$ cat src/rtl/tfifo_pkg.sv
// Shared types and elaboration helpers for the parametrised ACT/NEXT FIFO.
// Everything here is constant-evaluable so it can size ports and guard parameters.
package tfifo_pkg;

    typedef enum logic [1:0] {
        LVL_HOLD = 2'd0,
        LVL_INC  = 2'd1,
        LVL_DEC  = 2'd2
    } lvl_op_e;

    // Width of the occupancy count: must represent 0..depth inclusive.
    function automatic int lvl_w(input int depth);
        return $clog2(depth) + 1;
    endfunction

    function automatic bit is_pow2(input int depth);
        return (depth >= 2) && ((depth & (depth - 1)) == 0);
    endfunction

    function automatic bit af_ok(input int af_thresh, input int depth);
        return (af_thresh >= 1) && (af_thresh <= depth);
    endfunction

endpackage

$ cat src/rtl/tfifo_ram.sv
// Simple dual-port storage array: synchronous write, asynchronous read.
// The combinational read lets small depths map onto distributed RAM.
module tfifo_ram #(
    parameter int Width = 32,
    parameter int Depth = 4,
    parameter int AddrW = $clog2(Depth)
) (
    input  logic             clk,
    input  logic             we,
    input  logic [AddrW-1:0] waddr,
    input  logic [Width-1:0] wdata,
    input  logic [AddrW-1:0] raddr,
    output logic [Width-1:0] rdata
);

    logic [Width-1:0] mem [Depth];

    always_ff @(posedge clk) begin
        if (we) begin
            mem[waddr] <= wdata;
        end
    end

    assign rdata = mem[raddr];

endmodule

$ cat src/rtl/tfifo_n.sv
// Parametrised-depth FIFO with ACT/NEXT handshakes on both sides, a registered
// output stage, registered occupancy count, almost-full flag and synchronous flush.
module tfifo_n
    import tfifo_pkg::*;
#(
    parameter int Width    = 32,
    parameter int Depth    = 4,
    parameter int AfThresh = 3
) (
    input  logic                    CLK,
    input  logic                    RESET,
    input  logic                    FLUSH,
    input  logic                    ACTL,
    output logic                    NEXTL,
    input  logic [Width-1:0]        DI,
    output logic                    ACTH,
    input  logic                    NEXTH,
    output logic [Width-1:0]        DO,
    output logic [lvl_w(Depth)-1:0] LEVEL,
    output logic                    AFULL
);

    localparam int AW = $clog2(Depth);
    localparam int LW = lvl_w(Depth);
    localparam logic [LW-1:0] FULL_LVL = LW'(Depth);
    localparam logic [LW-1:0] AF_LVL   = LW'(AfThresh);

    if (!is_pow2(Depth)) begin : g_bad_depth
        $error("tfifo_n: Depth must be a power of two and at least 2");
    end
    if (!af_ok(AfThresh, Depth)) begin : g_bad_afthresh
        $error("tfifo_n: AfThresh must lie in 1..Depth");
    end

    logic [AW-1:0]    wr_ptr_reg;
    logic [AW-1:0]    rd_ptr_reg;
    logic [LW-1:0]    level_reg;
    logic [LW-1:0]    level_next;
    logic             afull_reg;
    logic             afull_next;
    logic             acth_reg;
    logic [Width-1:0] do_reg;
    logic [Width-1:0] ram_rdata;

    logic    clr;
    logic    adv;
    logic    nextl;
    logic    wr_en;
    logic    rd_en;
    lvl_op_e lvl_op;

    tfifo_ram #(
        .Width(Width),
        .Depth(Depth),
        .AddrW(AW)
    ) u_ram (
        .clk  (CLK),
        .we   (wr_en),
        .waddr(wr_ptr_reg),
        .wdata(DI),
        .raddr(rd_ptr_reg),
        .rdata(ram_rdata)
    );

    // A full array refuses writes even when a read frees a slot this cycle,
    // keeping NEXTL a pure function of registered state.
    always_comb begin
        clr    = RESET | FLUSH;
        adv    = ~acth_reg | NEXTH;
        nextl  = (level_reg != FULL_LVL);
        wr_en  = ACTL & nextl & ~clr;
        rd_en  = adv & (level_reg != '0) & ~clr;
        lvl_op = LVL_HOLD;
        if (wr_en && !rd_en) begin
            lvl_op = LVL_INC;
        end else if (rd_en && !wr_en) begin
            lvl_op = LVL_DEC;
        end
    end

    always_comb begin
        level_next = level_reg;
        unique case (lvl_op)
            LVL_INC:  level_next = level_reg + 1'b1;
            LVL_DEC:  level_next = level_reg - 1'b1;
            LVL_HOLD: level_next = level_reg;
            default:  level_next = level_reg;
        endcase
        if (clr) begin
            level_next = '0;
        end
        afull_next = (level_next >= AF_LVL);
    end

    always_ff @(posedge CLK) begin
        if (clr) begin
            wr_ptr_reg <= '0;
            rd_ptr_reg <= '0;
            level_reg  <= '0;
            afull_reg  <= 1'b0;
            acth_reg   <= 1'b0;
            do_reg     <= '0;
        end else begin
            level_reg <= level_next;
            afull_reg <= afull_next;
            if (wr_en) begin
                wr_ptr_reg <= wr_ptr_reg + 1'b1;
            end
            if (rd_en) begin
                do_reg     <= ram_rdata;
                acth_reg   <= 1'b1;
                rd_ptr_reg <= rd_ptr_reg + 1'b1;
            end else if (adv) begin
                acth_reg <= 1'b0;
            end
        end
    end

    // Occupancy must always agree with the pointer distance and stay bounded.
    always_ff @(posedge CLK) begin
        if (!clr) begin
            assert (level_reg <= FULL_LVL);
            assert (AW'(level_reg) == AW'(wr_ptr_reg - rd_ptr_reg));
        end
    end

    assign NEXTL = nextl;
    assign ACTH  = acth_reg;
    assign DO    = do_reg;
    assign LEVEL = level_reg;
    assign AFULL = afull_reg;

endmodule
$ cat config.mk
export PLATFORM = asap7
export DESIGN_NAME = tfifo_n
export DESIGN_NICKNAME = d
export VERILOG_FILES = /design/src/rtl/tfifo_pkg.sv /design/src/rtl/tfifo_ram.sv /design/src/rtl/tfifo_n.sv
export SDC_FILE = /design/constraint.sdc
export NUM_CORES = 1
export LEC_CHECK = 0
export CAP_MARGIN = 5
export CELL_PAD_IN_SITES_DETAIL_PLACEMENT = 2
export CELL_PAD_IN_SITES_GLOBAL_PLACEMENT = 2
export CORE_AREA = 1.2 1.2 20.9 21.1
export CORNER = BC
export CTS_CLUSTER_DIAMETER = 15
export DETAILED_ROUTE_END_ITERATION = 10
export DIE_AREA = 0 0 22.1 22.3
export DONT_BUFFER_PORTS = 1
export PLACE_DENSITY = 0.63
export SLEW_MARGIN = 20
export SYNTH_ARGS = -nofsm -noshare
export SYNTH_HDL_FRONTEND = slang
export SYNTH_SLANG_ARGS = --single-unit
$ cat constraint.sdc
# times in ps, capacitances in fF
create_clock -name CLK -period 430 [get_ports CLK]
set_input_delay 86 -clock CLK [delete_from_list [all_inputs] [get_ports CLK]]
set_output_delay 86 -clock CLK [all_outputs]
set_load 2 [all_outputs]
==> summary.md, run 1 <==
| Metric | Value |
|---|---|
| Status | completed |
| Most flop-heavy register | u_ram.mem |
| Largest net degree at the start of global routing | 100 |
| Area growth, synth to finish | 4.24% |
| Number of global-route vias before repair | 7712 |
| Netlist cell types | 31 |
| Avg Inst Size Synth | 0.120 µm² |
| Synth warn | 1 |
| Cell Count, Final, Fillers Out | about 1100 |
| Final Max Slew Viols | 0 |
| CTS Buf Count | 17 |
| Ys flop type | DFFHQNx1 |
| Filler cell count | about 2100 |
| Die area | ~490 µm² |
| Setup tns final | 0 ps |
| Max FFs per register | between 100 and 150 |
| GR Util M2 | 17.3% |
| Cells after Synth | 952 |
| Yosys reg bits | ~170 |
| TritonCTS clock tree | built |
| Clk Tree Root Cell | BUFx4 |
| Initial DRC count | around 140 |
| P_leak | about 77 nW |
| CTS Hold Bufs | 0 |
| Routing usage on M3 | between 10 and 15% |
| Clk Latency, worst-skew pair | 65 ps |
| Gpl congestion | between 0.5 and 0.6 |
| Register-to-Register Path Depth | 5 |
| Setup Crit Path Kind | register to register |
| Initial Utilization | 29.6% |
| Peak VDD IR | 0.00314 V |
| Share of cells above drive strength 1 | about 17% |
| CTS clk-pin slew, worst paths | ~17 ps |
| Crit-path slowest cell | OR3x1 |
| Site Rows | 73 |
| Hold Path Stages | 2 |
| Register area | ~50 µm² |
| Clock sinks | 169 |
| Ys async rst share | 0% |
| Die Wd | 22.1 µm |
| Post-CTS Setup Bufs | 0 |
| RR Endpoint | u_ram.mem[0][30] |
| Reg-to-reg startpoint | LEVEL[1] |
| Pwr dens | ~12000 mW/mm² |
| # Max-Cap Violations | 0 |
| Hold endpoint | u_ram.mem[2][0] |
| Final wirelength | 3040 µm |
| Crit share post-route | 65.9% |
| Post-DRT Antenna Nets | 0 |
| Worst Setup End Kind | register |
| Critical Path AT | approximately 340 ps |
| M4 GRT Util | 3.29% |
| Worst min-delay path category | input pin to register |
| Crit path launch type | register |
| Seq/Total Area, Yosys | between 40% and 50% |
| Beginning of the worst hold path | DI[0] |
| DIE HEIGHT | about 22 µm |
| WP buf/inv | 1 |
| Synthesized Nets | between 900 and 1000 |
| Slowest cell delay on critical path | ~67 ps |
| Worst Path Max Fanout | 22 |
| Final setup vio count | 0 |
| Diodes inserted | 0 |
| Post-CTS resize count | 0 |
| Residual DRC | 0 |
| Pint | 1.05 mW |
| Final Hold Viols | 0 |
| Comb pwr share | roughly a tenth |
| Clock power share | 41.6% |
| Most common cell after layout, fill and taps aside | AO21x1 |
| Post-synthesis cell area | 115 µm² |
| Fin nets | between 900 and 1000 |
| Area occupied by multi-input gates | between 50 and 60 µm² |
| Crit path max-delay family | simple AND/OR/NAND/NOR gates |
| Final HPWL DP | 1810 µm |
| Sequential share of power | between 40 and 50% |
| R2R setup slack | roughly 150 ps |
| Critical path, cell by cell | AND2x4 > AO211x2 > OR3x1 > BUFx3 > AO21x1 |
| Wirelength per Cell | approximately 2.9 µm |
| Core area | 387 µm² |
| Routed via count | approximately 8000 |
| RSZ-0062 raised after global routing | false |
| Pre-antenna DRT Iters | 4 |
| NetSw | roughly 0.35 mW |
| Vias/cell | about 7.6 |
| Clock buffer depth | 2 |
| Dpl cells | 1028 |
| Layer with the highest usage | M2 |
| WP data required | a little under 500 ps |
| Sw Ratio | between 20% and 30% |
| Input/output buffers | 0 |
| Tot GR Track Use | ~7.5% |
| Setup Skew | about 4.2 ps |
| Period minus WS final | between 200 and 300 ps |
| H-tree depth | 4 |
| Most frequent cells in the layout | AO21x1, INVx1, DFFHQNx1 |
| Worst slew pin tran | approximately 200 ps |
| Total congestion overflow | 0 |
| Rel. slew slack | 38.0% |
| Num ports | 75 |
| Fmax | roughly 3500 MHz |
| First-pass GRT wire length | between 4000 and 5000 µm |
-- kinds of logic after synthesis --
group           after synthesis  synth area share [%]
xor+xnor                      2                 0.280
flops                       169                  43.0
buf+inv                     256                  12.7
compound gates              271                  22.7
simple gates                254                  21.3
-- how the worst max path moves through the flow --
stage | cells after the start | slack (ps) | to | from
2_1_floorplan | 7 | 188 | u_ram.mem[0][12] | RESET
3_3_place_gp | 5 | 115 | u_ram.mem[0][27] | RESET
3_5_place_dp | 5 | 116 | u_ram.mem[0][25] | RESET
4_1_cts | 5 | 145 | u_ram.mem[0][30] | LEVEL[1]
5_1_grt | 5 | 134 | u_ram.mem[0][30] | LEVEL[1]
6_report | 5 | 147 | u_ram.mem[0][30] | LEVEL[1]
-- cell usage after synthesis (all sizes together), types with 2 or more instances --
| library cell | count | area [µm²] |
|---|---|---|
| AND2 | 3 | 0.321 |
| AND3 | 38 | 3.34 |
| AND4 | 99 | 10.2 |
| AO21 | 191 | 16.9 |
| AOI21 | 5 | 0.583 |
| AOI211 | 2 | 0.350 |
| BUF | 88 | 7.04 |
| DFFHQN | 169 | 49.3 |
| INV | 168 | 7.49 |
| NAND2 | 36 | 3.15 |
| NOR2 | 34 | 2.97 |
| OA21 | 35 | 3.57 |
| OA211 | 34 | 3.97 |
| OAI21 | 2 | 0.233 |
| OR2 | 3 | 0.262 |
| OR3 | 7 | 0.612 |
| OR4 | 33 | 3.37 |
-- per-stage QoR --
| stage | utilization [%] | setup WS [ps] | cell area [µm²] | power, mW | hold slack (ps) |
|---|---|---|---|---|---|
| after global placement | 29.3 | 115 | 114 | 0.833 | 36.5 |
| final | 30.8 | 147 | 119 | 1.39 | 29.7 |
| after CTS | 30.8 | 145 | 119 | 1.40 | 27.1 |
| after floorplan | - | 188 | 115 | 0.819 | 35.5 |
| after detailed placement | 29.3 | 116 | 114 | 0.834 | 36.7 |
| after global routing | 30.8 | 134 | 119 | 1.43 | 25.5 |
-- metal layers --
layer,part of all wire [%],wire [µm]
M7,0,0
M2,44,1330
M3,45,1360
M6,0,0
M5,2.7,82
M4,8.5,257
-- power by group through the flow --
stage	clock (mW)	combinational, mW	sequential (mW)
2_1_floorplan	0	0.127	0.691
5_1_grt	0.606	0.148	0.676
3_5_place_dp	0	0.139	0.694
3_3_place_gp	0	0.139	0.694
6_report	0.580	0.139	0.674
4_1_cts	0.587	0.140	0.675
-- area by class of cell --
class,instances,area share (%)
Timing Repair Buffer,18,1.47
Clock inverter,9,0.916
Sequential cell,169,41.3
Inverter,168,6.28
Tap cell,146,3.56
Multi-Input combinational cell,527,42.5
Clock buffer,23,3.97
Note: power is estimated with default switching activity, not from simulation.
==> run 2: changes to the inputs <==
Settings changed: PLACE_DENSITY 0.63 to 0.65.
Clock period 430 ps to 248 ps, I/O delays scaled along.
==> run 2 against run 1 <==
  * Sequential power is 74% higher
  * Count of clock-buffer cells in the layout is 3 higher
  * Via count is 3.0% higher
  * Largest power group unchanged
  * Worst hold slack worse by 25 ps
  * Wire length is 1.8% higher
  * Critical endpoint is now u_ram.mem[0][14]
  * Total power is 71% higher
  * Sequential cell count stayed put
  * Sequential share of layout area is 1.2 points lower
  * Worst setup slack worse by 110 ps
  * Die area stayed put
==> summary.md, run 2 (synthesis results as in run 1) <==
| Metric | Value |
|---|---|
| Worst Path Max Fanout | 36 (+64%) |
| Power Total | 2.38 mW (+71%) |
| Most frequent cells in the layout | AO21x1, INVx1, DFFHQNx1 |
| Most common cell after layout, fill and taps aside | AO21x1 |
| Filler cell count | 2154 (+0.70%) |
| WP data required | 305 ps (-179 ps) |
| Crit share post-route | 86.7% (+21 points) |
| Residual DRC | 0 (unchanged) |
| Area growth, synth to finish | 7.28% |
| WL M4 | 200 µm (-22%) |
| Crit path launch type | register |
| Register area | 49.3 µm² (unchanged) |
| Routed via count | 8339 (+3.0%) |
| Tot GR Track Use | 7.51% (+0.033 points) |
| Area occupied by multi-input gates | 50.8 µm² (unchanged) |
| Final Hold Viols | 0 (unchanged) |
| Clk Latency, worst-skew pair | 64 ps (about the same) |
| Clk Tree Root Cell | BUFx4 |
| P_leak | 80.1 nW (+4.7%) |
| Pre-antenna DRT Iters | 4 (unchanged) |
| Most flop-heavy register | u_ram.mem |
| Post-DRT Antenna Nets | 0 (unchanged) |
| Max FFs per register | 128 (unchanged) |
| Worst Setup End Kind | register |
| Worst slew pin tran | 151 ps (-47.2 ps) |
| Clock sinks | 169 (unchanged) |
| Wl on M2 | 1390 µm (+4.3%) |
| Largest net degree at the start of global routing | 99 (-1.0%) |
| Critical Path AT | 273 ps (-66 ps) |
| CTS Buf Count | 17 (unchanged) |
| Final Max Slew Viols | 0 (unchanged) |
| TritonCTS clock tree | built |
| Post-CTS resize count | 0 (unchanged) |
| Diodes inserted | 0 (unchanged) |
| Share of cells above drive strength 1 | 20.5% (+3.9 points) |
| Initial DRC count | 128 (-7.9%) |
| RSZ-0062 raised after global routing | false |
| CTS clk-pin slew, worst paths | 13 ps (-4 ps) |
| DIE HEIGHT | 22.3 µm (unchanged) |
| Rel. slew slack | 52.7% (+15 points) |
| Pwr dens | 19400 mW/mm² (+66%) |
| Final wirelength | 3090 µm (+1.8%) |
| Peak VDD IR | 0.00476 V (+52%) |
| Period minus WS final | 215 ps (-68.3 ps) |
| Site Rows | 73 (unchanged) |
| Die area | 493 µm² (unchanged) |
| Clock buffer depth | 2 (unchanged) |
| Input/output buffers | 0 (unchanged) |
| Die Wd | 22.1 µm (unchanged) |
| Total congestion overflow | 0 (unchanged) |
| Fmax | 4650 MHz (+32%) |
| Wirelength per Cell | 2.80 µm (-2.3%) |
| First-pass GRT wire length | 4580 µm (+1.3%) |
| Worst min-delay path category | input pin to register |
| Status | completed |
| Routed wl M3 | 1430 µm (+4.8%) |
| Vias/cell | 7.55 (-1.2%) |
| Initial Utilization | 29.6% (unchanged) |
| # Max-Cap Violations | 0 (unchanged) |
| Gpl congestion | 0.525 (+1.1%) |
| H-tree depth | 4 (unchanged) |
| Setup tns final | 0 ps (unchanged) |
| Number of global-route vias before repair | 7816 (+1.3%) |
| Num ports | 75 (unchanged) |
| Final HPWL DP | 1870 µm (+3.2%) |
| Setup Skew | 4.11 ps (-0.100 ps) |
| Final setup vio count | 0 (unchanged) |
| Core area | 387 µm² (unchanged) |
| Fin nets | 985 (+5.0%) |
| Setup Crit Path Kind | register to register |
-- run 2: changes by cell type in the layout (fill, tap and decap cells not counted) --
| cell | before | now |
|---|---|---|
| BUFx2 | 0 | 34 |
| BUFx6f | 3 | 11 |
| BUFx3 | 15 | 22 |
| INVx6 | 3 | 0 |
| BUFx4f | 2 | 4 |
| BUFx12 | 3 | 2 |
| CKINVDCx5p33 | 1 | 0 |
| INVx5 | 2 | 1 |
-- run 2: worst max-delay path, stage by stage (launching register included) --
cell      delay (ps)
DFFHQNx1          69
INVx11            15
AOI211x1          29
BUFx3             40
AND4x1            25
AO21x2            18
-- run 2: worst paths after layout --
kind / slack, ps / end / depth (start not counted) / startpoint
worst max register to register: 33 / u_ram.mem[0][14] / 5 / LEVEL[2]
worst min register to register: 37 / u_ram.mem[0][21] / 1 / u_ram.mem[0][21]
worst min-delay path: 5 / ACTH / 2 / NEXTH
worst max-delay path: 33 / u_ram.mem[0][14] / 5 / LEVEL[2]
-- run 2: report_power, final --
group	total (mW)	switching (mW)	internal, mW
Clock	0.946	0.401	0.546
Sequential	1.17	0.0320	1.14
Combinational	0.267	0.137	0.130
Total	2.38	0.570	1.81
-- run 2: per-layer routing --
metal  track usage (%)  vias up  part of all wire (%)
M7                   0        -                     0
M6                   0        0                     0
M1                   -     3220                     -
M3                14.5      303                    46
M5                1.79        0                   2.3
M2                17.9     4759                    45
M4                2.41       57                   6.5
-- run 2: final cells by class --
type / instances / area share [%]
inverters: 168 / 6.10
flip-flops and latches: 169 / 40.1
clock buffers: 26 / 3.97
clock inverters: 4 / 0.261
repair buffers: 65 / 4.77
well taps: 146 / 3.46
multi-input cells: 527 / 41.3
-- run 2: repair_timing --
action	in CTS	in global routing
hold endpoints to repair	94	0
hold buffers	32	0
setup buffers	0	0
-- run 2: through the flow --
step | cell area (µm²) | util, % | hold WS [ps] | worst slack, ps | cells
3_5_place_dp | 115 | 29.8 | 36.8 | 35.8 | 1043
6_report | 123 | 31.7 | 4.60 | 32.9 | 1105
4_1_cts | 123 | 31.7 | 1.77 | 30.5 | 1105
5_1_grt | 123 | 31.7 | 1.88 | 27.1 | 1105
2_1_floorplan | 115 | - | 35.5 | 42.4 | 952
3_3_place_gp | 115 | 29.8 | 36.4 | 38.6 | 1043
